$ cat src/rtl/hyperbola_rotation_iter_pkg.sv
// hyperbola_rotation_iter_pkg: shared constants, FSM states and atanh table source for the hyperbolic CORDIC
package hyperbola_rotation_iter_pkg;
  localparam real ZMAX = 1.1;
  localparam real INV_KH = 1.2074970677630;
  localparam int REP1 = 4;
  localparam int REP2 = 13;
  typedef enum logic [1:0] {IDLE, RUN, DONE} state_t;
  function automatic real atanh_pow2(input int i);
    case (i)
      1: atanh_pow2 = 0.5493061443340549;
      2: atanh_pow2 = 0.2554128118829953;
      3: atanh_pow2 = 0.1256572141404530;
      4: atanh_pow2 = 0.0625815714770030;
      5: atanh_pow2 = 0.0312601784906670;
      6: atanh_pow2 = 0.0156262717520522;
      7: atanh_pow2 = 0.0078126589515404;
      8: atanh_pow2 = 0.0039062698683968;
      9: atanh_pow2 = 0.0019531274835326;
      10: atanh_pow2 = 0.0009765628104410;
      11: atanh_pow2 = 0.00048828128880511;
      12: atanh_pow2 = 0.00024414062985063;
      13: atanh_pow2 = 0.00012207031310633;
      14: atanh_pow2 = 0.000061035156325791;
      15: atanh_pow2 = 0.000030517578134474;
      16: atanh_pow2 = 0.000015258789063684;
      17: atanh_pow2 = 0.0000076293945313980;
      18: atanh_pow2 = 0.0000038146972656435;
      19: atanh_pow2 = 0.0000019073486328148;
      20: atanh_pow2 = 0.00000095367431640914;
      default: atanh_pow2 = 0.0;
    endcase
  endfunction
endpackage

$ cat src/rtl/hyperbola_atanh_rom.sv
// hyperbola_atanh_rom: combinational lookup of atanh(2^-i) in the Z fixed-point format
module hyperbola_atanh_rom
  import hyperbola_rotation_iter_pkg::*;
#(
  parameter int W = 21,
  parameter int FB = 18
) (
  input  logic [4:0]          idx,
  output logic signed [W-1:0] val
);
  logic signed [W-1:0] tbl [32];
  for (genvar k = 0; k < 32; k++) begin : g_tbl
    localparam logic signed [W-1:0] E = W'($rtoi(atanh_pow2(k) * 2.0 ** FB + 0.5));
    assign tbl[k] = E;
  end
  assign val = tbl[idx];
endmodule

$ cat src/rtl/hyperbola_rotation_iter.sv
// hyperbola_rotation_iter: iterative hyperbolic CORDIC, rotation mode, produces cosh(z) and sinh(z)
module hyperbola_rotation_iter
  import hyperbola_rotation_iter_pkg::*;
#(
  parameter int DSIZE = 17,
  parameter int NITER = 16,
  parameter int GUARD = 3
) (
  input  logic             clock,
  input  logic             rst_n,
  input  logic             in_valid,
  output logic             in_ready,
  input  logic [DSIZE-1:0] IZ,
  output logic             out_valid,
  input  logic             out_ready,
  output logic [DSIZE-1:0] OX,
  output logic [DSIZE-1:0] OY,
  output logic             out_ovf
);
  localparam int W = DSIZE + GUARD + 1;
  localparam int FX = DSIZE - 1 + GUARD;
  localparam int FZ = DSIZE - 2 + GUARD;
  localparam int STEPS = NITER + 2;
  localparam int CW = $clog2(STEPS + 1);
  localparam logic signed [W-1:0] X0 = W'($rtoi(INV_KH * 2.0 ** FX + 0.5));
  localparam logic signed [W-1:0] ZMAX_Z = W'($rtoi(ZMAX * 2.0 ** FZ + 0.5));
  localparam logic signed [DSIZE-1:0] ZMAX_IZ = DSIZE'($rtoi(ZMAX * 2.0 ** (DSIZE - 2)));
  localparam logic signed [W-1:0] OX_MAX = W'((1 << DSIZE) - 1);
  localparam logic signed [W-1:0] OY_MAX = W'((1 << (DSIZE - 1)) - 1);
  localparam logic signed [W-1:0] OY_MIN = ~OY_MAX;
  state_t state;
  logic [CW-1:0] cnt;
  logic [4:0] sh;
  logic signed [W-1:0] x, y, z, xn, yn, zn, ang, z0, ox_t, oy_t;
  logic signed [DSIZE-1:0] iz_s;
  logic ovf_in;
  logic [DSIZE-1:0] ox_sat, oy_sat;
  hyperbola_atanh_rom #(.W(W), .FB(FZ)) u_rom (.idx(sh), .val(ang));
  // X and Y carry one more fraction bit than Z so cosh keeps full output precision
  always_comb begin
    sh = 5'(cnt) + 5'd1 - 5'(cnt >= CW'(REP1)) - 5'(cnt > CW'(REP2));
    iz_s = signed'(IZ);
    ovf_in = (iz_s > ZMAX_IZ) || (iz_s < -ZMAX_IZ);
    z0 = iz_s > ZMAX_IZ ? ZMAX_Z : iz_s < -ZMAX_IZ ? -ZMAX_Z : W'(iz_s) <<< GUARD;
    xn = z[W-1] ? x - (y >>> sh) : x + (y >>> sh);
    yn = z[W-1] ? y - (x >>> sh) : y + (x >>> sh);
    zn = z[W-1] ? z + ang : z - ang;
    ox_t = xn >>> GUARD;
    oy_t = yn >>> (GUARD + 1);
    ox_sat = ox_t < 0 ? '0 : ox_t > OX_MAX ? '1 : DSIZE'(ox_t);
    oy_sat = oy_t > OY_MAX ? DSIZE'(OY_MAX) : oy_t < OY_MIN ? DSIZE'(OY_MIN) : DSIZE'(oy_t);
  end
  // control FSM with datapath registers; outputs are captured on the final micro-rotation
  always_ff @(posedge clock or negedge rst_n) begin
    if (!rst_n) begin
      state <= IDLE;
      in_ready <= 1'b1;
      out_valid <= 1'b0;
      OX <= '0;
      OY <= '0;
      out_ovf <= 1'b0;
      cnt <= '0;
      x <= '0;
      y <= '0;
      z <= '0;
    end else begin
      case (state)
        IDLE: if (in_valid) begin
          x <= X0;
          y <= '0;
          z <= z0;
          out_ovf <= ovf_in;
          cnt <= '0;
          in_ready <= 1'b0;
          state <= RUN;
        end
        RUN: begin
          x <= xn;
          y <= yn;
          z <= zn;
          cnt <= cnt + 1'b1;
          if (cnt == CW'(STEPS - 1)) begin
            OX <= ox_sat;
            OY <= oy_sat;
            out_valid <= 1'b1;
            state <= DONE;
          end
        end
        DONE: if (out_ready) begin
          out_valid <= 1'b0;
          in_ready <= 1'b1;
          state <= IDLE;
        end
        default: state <= IDLE;
      endcase
    end
  end
endmodule

$ cat config.mk
export PLATFORM = asap7
export DESIGN_NAME = hyperbola_rotation_iter
export DESIGN_NICKNAME = d
export VERILOG_FILES = /design/src/rtl/hyperbola_rotation_iter_pkg.sv /design/src/rtl/hyperbola_atanh_rom.sv /design/src/rtl/hyperbola_rotation_iter.sv
export SDC_FILE = /design/constraint.sdc
export NUM_CORES = 1
export LEC_CHECK = 0
export BUFFER_PORTS_ARGS = -buffer_cell BUFx2_ASAP7_75t_R
export CORE_MARGIN = 1
export CORE_UTILIZATION = 55
export CORNER = BC
export DETAILED_ROUTE_END_ITERATION = 10
export GPL_ROUTABILITY_DRIVEN = 0
export PLACE_DENSITY = 0.77
export SLEW_MARGIN = 10
export SYNTH_ARGS = -nofsm -noshare
export SYNTH_HDL_FRONTEND = slang
export SYNTH_SLANG_ARGS = --single-unit
$ cat constraint.sdc
# times in ps, capacitances in fF
create_clock -name clock -period 590 [get_ports clock]
set_input_delay 59 -clock clock [delete_from_list [all_inputs] [get_ports clock]]
set_output_delay 59 -clock clock [all_outputs]
set_load 5 [all_outputs]
; Word level (Yosys, flattened, before mapping)
; Memory sizes are Yosys's and may differ from the RTL's.
; Index checks and enable logic that the tools add are counted.
; Widths: inputs -> output; s select.
[classes]
order_cmp = 9
eq_ne = 6
n_reduce_logical = 11
shift = 2
mux = 29
n_addsub = 9
bitwise_logic = 1
[op_table]
columns = cell, n
row1 = $mux 21, 10
row2 = $pmux 21 s2, 3
row3 = $mux 17, 4
row4 = $add 21x21->21, 3
row5 = $sub 21x21->21, 3
row6 = $sshr 21x5->21, 2
row7 = $gt 17x17->1 const B, 2
row8 = $lt 17x17->1 const B, 2
row9 = $gt 18x18->1 const B, 1
row10 = $lt 18x1->1 const B, 1
row11 = $pmux 5 s2, 1
row12 = $sub 5x1->5, 2
row13 = $reduce_and 3->1, 3
row14 = $ge 6x6->1 const B, 1
row15 = $mux 2, 3
row16 = $ne 2x2->1 const B, 3
row17 = $not 5->6, 1
row18 = $pmux 2 s3, 1
row19 = $reduce_and 2->1, 3
row20 = $reduce_bool 2->1, 3
row21 = $add 5x1->5 const B, 1
row22 = $eq 5x5->1 const B, 1
row23 = $ge 5x3->1 const B, 1
row24 = $gt 5x4->1 const B, 1
row25 = other kinds (7), 11
[word_totals]
register_bits = 107
inputBits = 21
rom_bits = 672
memories = 1
wordCells = 78
[memory_table]
columns = memory, words, width, read_ports, rd_clocked_by_memory_dff, wr, line
row1 = (name not given), 32, 21, 1, 0, 0, hyperbola_atanh_rom.sv:16  ; assign val = tbl[idx];

; Depth between registers and ports, before layout
; Gate-level depths: netlist (run 1).
[logic_depth]
word_depth = 10
mapped_depth = 25

; Modules after synthesis
; A second synthesis (run 1) with hierarchy kept.
[unflattened]
hier_cells = 1680
area_unflattened_um2 = 208.625
[modules_own_cells]
columns = mod, area_per_inst_um2, n_inst, seq_area_each_um2, cells_each
row1 = hyperbola_rotation_iter, 202.793, 1, 40.562, 1620
row2 = hyperbola_atanh_rom, 5.832, 1, 0.000, 60

; Worst setup path before layout (run 1)
; Ideal clock, no wire load.
[synth_path]
path_kind = register to register
startpoint = register cnt[0]
endpoint = register y[18]
required_ps = 574.7
setup_ps = 15.3
stages_incl_launch_ff = 22
slack_ps = 36.7
t_arrival_ps = 537.9
path_buffers = 4
path_cell_list = DFFASRHQNx1 > BUFx2 > NAND2x1 > AND2x2 > AO221x1 > BUFx3 > BUFx4f > BUFx2 > OA21x2 > INVx1 > AO33x2 > OR5x1 > OR3x1 > OR4x1 > AND2x2 > XOR2x2 > XNOR2x2 > OR4x1 > AO21x1 > AND2x2 > OR5x1 > NAND3x1
[synth_between]
elab_chain_len = 7
elab_cells_between_ends = 10
cone_classes = 5 x add/sub / 2 x order compare / 1 x shift / 2 x mux
[synth_rtl]
columns = item, line
row1 = start: declaration, hyperbola_rotation_iter.sv:32  ; logic [CW-1:0] cnt;
row2 = start signal: assignment, hyperbola_rotation_iter.sv:81  ; cnt <= cnt + 1'b1;
row3 = $add 5x1->5 / $ge 5x3->1 (equally long branches), hyperbola_rotation_iter.sv:41  ; sh = 5'(cnt) + 5'd1 - 5'(cnt >= CW'(REP1)) - 5'(cnt > CW'(REP2));
row4 = $sub 5x1->5, hyperbola_rotation_iter.sv:41
row5 = $sub 5x1->5 (*), hyperbola_rotation_iter.sv:41
row6 = $sshr 21x5->21 (*), hyperbola_rotation_iter.sv:46  ; yn = z[W-1] ? y - (x >>> sh) : y + (x >>> sh);
row7 = $add 21x21->21 / $sub 21x21->21 (equally long branches), hyperbola_rotation_iter.sv:46
row8 = $mux 21 (*), hyperbola_rotation_iter.sv:46
row9 = $pmux 21 s2 (*), hyperbola_rotation_iter.sv:67  ; case (state)
row10 = end signal: assignment, hyperbola_rotation_iter.sv:79  ; y <= yn;
row11 = end: declaration, hyperbola_rotation_iter.sv:34  ; logic signed [W-1:0] x, y, z, xn, yn, zn, ang, z0, ox_t, oy_t;
; Every way passes the cells marked *; elsewhere a longest branch is shown, timed or not.
; A chain may end at the register's enable or synchronous reset.

; Worst setup path after layout (run 1)
[layout_path]
startpoint = register cnt[2]
endpoint = register OX[12]
[layout_between]
elab_chain_len = 9
elab_cells_between_ends = 15
cone_classes = 5 x add/sub / 4 x order compare / 1 x eq/ne / 1 x shift / 3 x mux / 1 x reduce/logical
[layout_rtl]
columns = item, line
row1 = $add 5x1->5 / $ge 5x3->1 (equally long branches), hyperbola_rotation_iter.sv:41
row2 = $sub 5x1->5 (2 in series), hyperbola_rotation_iter.sv:41
row3 = $sshr 21x5->21, hyperbola_rotation_iter.sv:45  ; xn = z[W-1] ? x - (y >>> sh) : x + (y >>> sh);
row4 = $add 21x21->21 / $sub 21x21->21 (equally long branches), hyperbola_rotation_iter.sv:45
row5 = $mux 21, hyperbola_rotation_iter.sv:45
row6 = $gt 18x18->1, hyperbola_rotation_iter.sv:50  ; ox_sat = ox_t < 0 ? '0 : ox_t > OX_MAX ? '1 : DSIZE'(ox_t);
row7 = $mux 17 (2 in series), hyperbola_rotation_iter.sv:50
row8 = end signal: assignment, hyperbola_rotation_iter.sv:83  ; OX <= ox_sat;
row9 = end: declaration, hyperbola_rotation_iter.sv:16  ; output logic [DSIZE-1:0] OX,
; Parallel ways exist; a longest one is shown, timed or not.

==> impl_metrics.env, run 1 <==
export IMPL_mostFrequentLayoutCell="AO21x1"
export IMPL_synth_comb_area_leader="compound AO/OA/AOI/OAI gates"
export IMPL_cts_hold_fix_buffers=0
export IMPL_synth_xor_area_share_pct=9.499
export IMPL_holdWs_ps=20.18
export IMPL_cts_buffer_depth=2
export IMPL_max_slew_margin_pct=38.56
export IMPL_regArea_um2=40.56
export IMPL_multiInputGateArea_um2=161.2
export IMPL_rr_endpoint="OX[12]$_DFFE_PN0P_"
export IMPL_synth_cell_types=51
export IMPL_critPathArrivalTime_ps=637
export IMPL_avgSynthCellArea_um2=0.1251
export IMPL_route_m4_wl_um=814
export IMPL_clock_sinks=107
export IMPL_worstSetupPathType="reg -> reg"
export IMPL_grt_pass1_wl_um=8418
export IMPL_via_count=18421
export IMPL_m3_length_um=2797
export IMPL_final_cell_mix="140 x AO21x1, 117 x INVx1, 107 x DFFASRHQNx1, 107 x TIEHIx1, 106 x AND3x1"
export IMPL_slew_viol_final=0
export IMPL_routed_wl_um=5587
export IMPL_start_util_pct=55.48
export IMPL_setup_worst_path_start="cnt[2]$_DFFE_PN0P_"
export IMPL_synthFlopType="DFFASRHQNx1"
export IMPL_rows=73
export IMPL_tightest_slew_ps=196.6
export IMPL_post_route_period_util_pct=98.85
export IMPL_overflow=0
export IMPL_drtIter0Drc=535
export IMPL_drive_gt1_share_pct=38.79
export IMPL_fmax_mhz=1715
export IMPL_maxCapViolCount=0
export IMPL_yosys_top_cells_area="DFFASRHQNx1 19%, XNOR2x2 7.3%, AO21x1 5.7%, AND3x1 4.3%, OR3x1 4.1%"
export IMPL_startpoint_type="flop"
export IMPL_seq_area_frac_synth_pct=18.72
export IMPL_worstRegToRegCells=19
export IMPL_htreeDepth=3
export IMPL_yosysWarnings=1
export IMPL_skew_ps=5.300
export IMPL_antennaDiodeCount=0
export IMPL_rsz0062_at_grt="true"
export IMPL_cts_clk_slew_worst_paths_ps=25
export IMPL_drt_pass1_iterations=4
export IMPL_design_area_um2=230.5
export IMPL_track_usage_pct=13.64
export IMPL_required_ps=643
export IMPL_hold_path_depth=3
export IMPL_finalHoldViolations=0
export IMPL_area_growth_pct=6.358
export IMPL_synth_compound_area_share_pct=34.18
export IMPL_drt_m2_wl_um=1823
export IMPL_die_w_um=21.85
export IMPL_async_flop_share_pct=100.0
export IMPL_root_buffer="BUFx4"
export IMPL_cts_tree="done"
export IMPL_r2r_slack_ps=7
export IMPL_synth_seq_cells=107
export IMPL_final_nets=1892
export IMPL_synth_fa_ha_area_share_pct=3.566
export IMPL_cts_made_buffers=9
export IMPL_min_period_ps=583.2
export IMPL_dp_final_hpwl_um=4158
export IMPL_grt_pass1_vias=15716
export IMPL_grt_max_degree=56
export IMPL_dieArea_um2=477.4
export IMPL_cp_max_fo=21
export IMPL_ios=58
export IMPL_die_h_um=21.85
export IMPL_placed_area_um2=225.4
export IMPL_holdPathEnd="state[1]$_DFFE_PN0P_"
export IMPL_viasPerCell=9.142
export IMPL_hold_start="out_ready"
export IMPL_portBuffers=57
export IMPL_core_area_um2=390.6
export IMPL_netlist_area_um2=216.7
export IMPL_yosys_area_top_type_share_pct=18.72
export IMPL_regToRegStartpoint="cnt[2]$_DFFE_PN0P_"
export IMPL_drc=0
export IMPL_end_kind="flop"
export IMPL_routedWlPerCell_um=2.773
export IMPL_hold_path_class="in -> reg"
export IMPL_outcome="completed"
export IMPL_insertion_delay_ps=56
export IMPL_setup_viol=0
export IMPL_yosys_area_share_simple_pct=26.81
export IMPL_syn_inst=1732
export IMPL_fillerInstances=2016
export IMPL_detail_route_antenna_nets=0
export IMPL_netlist_top_cell_by_area="DFFASRHQNx1"
cells by family after synthesis:
family	count (synthesis)
other	1
AOI/OAI and AO/OA	576
and+or+nand+nor	618
buffers and inverters	247
adders and majority gates	55
xor gates and xnor gates	128
DFF	107
timing repair:
item	in CTS	in global routing
resized for setup	5	15
setup buffers	0	24
cloned	0	4
endpoints found under the setup margin	11	36
pin swaps	1	19
synthesized netlist by cell type (4+ instances only):
master,number
XNOR2x1,4
OR3x1,102
AO211x2,8
XNOR2x2,98
OA222x2,4
AO221x1,37
INVx1,118
NAND2x1,94
AND3x1,106
OR4x1,29
AO32x1,45
NOR3x1,15
AND2x2,92
MAJx2,48
AO22x1,14
BUFx3,13
AND4x1,47
OA31x2,40
OAI21x1,38
AO31x2,26
DFFASRHQNx1,107
OA211x2,46
AO21x1,142
XOR2x2,26
FAx1,7
NAND3x1,14
BUFx2,103
OA21x2,82
OR2x2,56
BUFx6f,7
BUFx4f,4
OR5x1,12
OA22x2,11
AOI22x1,17
AOI211x1,7
AOI21x1,30
AOI221x1,8
NOR2x1,42
OAI22x1,14
routing by layer:
| metal | part of all wire [%] | track usage [%] |
|---|---|---|
| M2 | 33 | 31.08 |
| M3 | 50 | 28.32 |
| M4 | 15 | 3.921 |
| M5 | 2.6 | 2.896 |
| M6 | 0.036 | 0 |
| M7 | 0 | 0 |
critical path, stage by stage (launching register included):
cell and delay (ps):
DFFASRHQNx1 54, BUFx6f 22, AND2x4 19, OR4x2 38, AND2x6 27, OA31x2 30, AO22x1 21, AO222x2 34
OR3x1 28, OR3x1 29, AO221x1 23, OR3x1 28, XNOR2x1 24, OR5x1 38, OR5x1 36, OR3x1 26
AND3x1 15, OA21x2 24, OA211x2 31, OR3x1 19
sequential cells by signal, summed over array words and instances, names as in the netlist:
| name | cells |
|---|---|
| OX | 17 |
| OY | 17 |
| cnt | 5 |
| in_ready | 1 |
| out_ovf | 1 |
| out_valid | 1 |
| state | 2 |
| x | 21 |
| y | 21 |
| z | 21 |
how the worst max path moves through the flow:
stage,to
after floorplan,y[18]$_DFFE_PN0P_
after global placement,OX[12]$_DFFE_PN0P_
after detailed placement,OX[12]$_DFFE_PN0P_
after CTS,OX[12]$_DFFE_PN0P_
after global routing,y[18]$_DFFE_PN0P_
final,OX[12]$_DFFE_PN0P_
layout make-up:
class | instances | share of cell area [%]
tie | 107 | 2.030
clock inverter | 4 | 0.2530
tap | 146 | 1.847
inverter | 119 | 2.271
timing repair buffer | 141 | 5.440
multi-input combinational | 1379 | 69.93
clock buffer | 12 | 0.6262
sequential | 107 | 17.60
stage by stage:
| step | setup TNS (ps) | util, % | instances | setup WS [ps] |
|---|---|---|---|---|
| after CTS | -0.3363 | 58.24 | 1987 | -0.3363 |
| after global placement | 0 | 57.70 | 1971 | 7.364 |
| after detailed placement | -2.559 | 57.70 | 1971 | -2.559 |
| after floorplan | 0 | - | 1838 | 36.74 |
| after global routing | -12.23 | 59.01 | 2015 | -4.663 |
| final | 0 | 59.01 | 2015 | 6.789 |
Power of run 1 is left out: the tool's default activity adds up to more than one toggle a clock period on the data nets, which glitch-free logic cannot reach.
==> run 2, diff against run 1 <==
--- a/config.mk
+++ b/config.mk
@@ -11,6 +11,7 @@
 export CORNER = BC
 export DETAILED_ROUTE_END_ITERATION = 10
 export GPL_ROUTABILITY_DRIVEN = 0
+export MAX_ROUTING_LAYER = M5
 export PLACE_DENSITY = 0.77
 export SLEW_MARGIN = 10
 export SYNTH_ARGS = -nofsm -noshare
==> impl_metrics.env, run 2 (synthesized netlist as in run 1, its figures left out) <==
export IMPL_regArea_um2=40.56
export IMPL_drtIter0Drc=744
export IMPL_hold_start="out_ready"
export IMPL_outcome="completed"
export IMPL_final_nets=1892
export IMPL_top_regs="x (21), y (21), z (21)"
export IMPL_worstSetupPathType="reg -> reg"
export IMPL_via_count=18104
export IMPL_drc=0
export IMPL_core_area_um2=390.6
export IMPL_regToRegStartpoint="cnt[2]$_DFFE_PN0P_"
export IMPL_worstRegToRegCells=20
export IMPL_startpoint_type="flop"
export IMPL_die_h_um=21.85
export IMPL_detail_route_antenna_nets=0
export IMPL_max_slew_margin_pct=47.33
export IMPL_drt_pass1_iterations=4
export IMPL_critPathMaxStageDelay_ps=52
export IMPL_start_util_pct=55.48
export IMPL_cts_buffer_depth=2
export IMPL_grt_use_m4_pct=3.499
export IMPL_viasPerCell=8.985
export IMPL_htreeDepth=3
export IMPL_drive_gt1_share_pct=38.74
export IMPL_fmax_mhz=1715
export IMPL_setup_worst_path_start="cnt[2]$_DFFE_PN0P_"
export IMPL_post_route_period_util_pct=98.81
export IMPL_top_usage_layer="M2"
export IMPL_end_kind="flop"
export IMPL_track_usage_pct=17.68
export IMPL_placed_area_um2=225.5
export IMPL_r2r_slack_ps=7
export IMPL_use_m3_pct=28.40
export IMPL_dieArea_um2=477.4
export IMPL_die_w_um=21.85
export IMPL_dp_final_hpwl_um=4175
export IMPL_portBuffers=57
export IMPL_drt_m2_wl_um=1878
export IMPL_path_cells="BUFx6f -> AND2x4 -> OR4x2 -> NAND2x2 -> BUFx3 -> AO21x1 -> AOI211x1 -> AO221x1 -> AO211x2 -> OR3x1 -> OA21x2 -> OR3x1 -> XNOR2x1 -> OR5x1 -> OR5x1 -> OR3x1 -> AND3x1 -> OA21x2 -> OA211x2 -> OR3x1"
export IMPL_area_growth_pct=6.263
export IMPL_routedWlPerCell_um=2.765
export IMPL_slew_viol_final=0
export IMPL_rows=73
export IMPL_route_m4_wl_um=740
export IMPL_holdWs_ps=16.43
export IMPL_skew_ps=7.389
export IMPL_cp_max_fo=8
export IMPL_setup_viol=0
export IMPL_multiInputGateArea_um2=161.2
export IMPL_m2_usage_pct=31.00
export IMPL_required_ps=643
export IMPL_grt_pass1_vias=15679
export IMPL_grt_max_degree=47
export IMPL_maxCapViolCount=0
export IMPL_clock_sinks=107
export IMPL_overflow=0
export IMPL_min_period_ps=583.0
export IMPL_routed_wl_um=5571
export IMPL_crit_end="OX[12]$_DFFE_PN0P_"
export IMPL_final_util_pct=58.96
export IMPL_crit_path_frequent_cell="OR3x1"
export IMPL_finalHoldViolations=0
export IMPL_antennaDiodeCount=0
export IMPL_m3_length_um=2798
export IMPL_grt_pass1_wl_um=8386
export IMPL_design_area_um2=230.3
export IMPL_cts_made_buffers=9
export IMPL_root_buffer="BUFx4"
export IMPL_tightest_slew_ps=168.5
export IMPL_final_cell_mix="141 x AO21x1, 117 x INVx1, 107 x DFFASRHQNx1, 107 x TIEHIx1, 106 x AND3x1"
export IMPL_cts_clk_slew_worst_paths_ps=24
export IMPL_hold_path_class="in -> reg"
export IMPL_mostFrequentLayoutCell="AO21x1"
export IMPL_cts_tree="done"
export IMPL_ios=58
export IMPL_fillerInstances=2056
export IMPL_slowest_stage="DFFASRHQNx1"
export IMPL_insertion_delay_ps=58
export IMPL_critPathArrivalTime_ps=636
export IMPL_rr_endpoint="OX[12]$_DFFE_PN0P_"
[run 2: worst max-delay path: cells and delay by family, from the launching register on]
kind | cells | cell delay, ps
AO/OA/AOI/OAI | 7 | 177
XOR/XNOR | 1 | 24
buffers and inverters | 2 | 46
flip-flops | 1 | 52
AND/OR/NAND/NOR | 10 | 271
[run 2: how the worst min path moves through the flow]
stage               depth (start not counted)                    to  slack [ps]
CTS                                         3  state[1]$_DFFE_PN0P_          15
global route                                3  state[1]$_DFFE_PN0P_          11
global placement                            1    OX[10]$_DFFE_PN0P_          39
detailed placement                          1    OX[10]$_DFFE_PN0P_          40
finish                                      3  state[1]$_DFFE_PN0P_          16
floorplan                                   0  in_ready$_DFFE_PN1P_          33
[run 2: what timing repair did]
item	in CTS	in global routing
gates cloned	0	4
endpoints found under the setup margin	2	36
resized for setup	1	19
pin swaps	0	11
setup buffers	0	22
hold buffers	0	0
[run 2: routing by layer]
| metal | up-vias | share of wire (%) |
|---|---|---|
| M1 | 6537 | - |
| M2 | 9886 | 34 |
| M4 | 153 | 13 |
| M5 | 0 | 2.8 |
| M6 | 0 | 0 |
| M3 | 1528 | 50 |
| M7 | - | 0 |
[run 2: cell type report]
| cell class | count | share of cell area [%] |
|---|---|---|
| Tie cell | 107 | 2.032 |
| Tap cell | 146 | 1.849 |
| Timing Repair Buffer | 142 | 5.438 |
| Clock inverter | 2 | 0.07597 |
| Clock buffer | 14 | 0.7407 |
| Inverter | 119 | 2.273 |
| Sequential cell | 107 | 17.61 |
| Multi-Input combinational cell | 1378 | 69.98 |
[run 2: per-stage QoR]
step,setup TNS (ps),cells,setup slack [ps]
finish,0,2015,7.009
CTS,0,1989,3.191
global route,-3.430,2015,-1.794
floorplan,0,1838,36.74
global placement,0,1973,8.929
detailed placement,0,1973,0.7558
Power of run 2 is left out for the same reason.
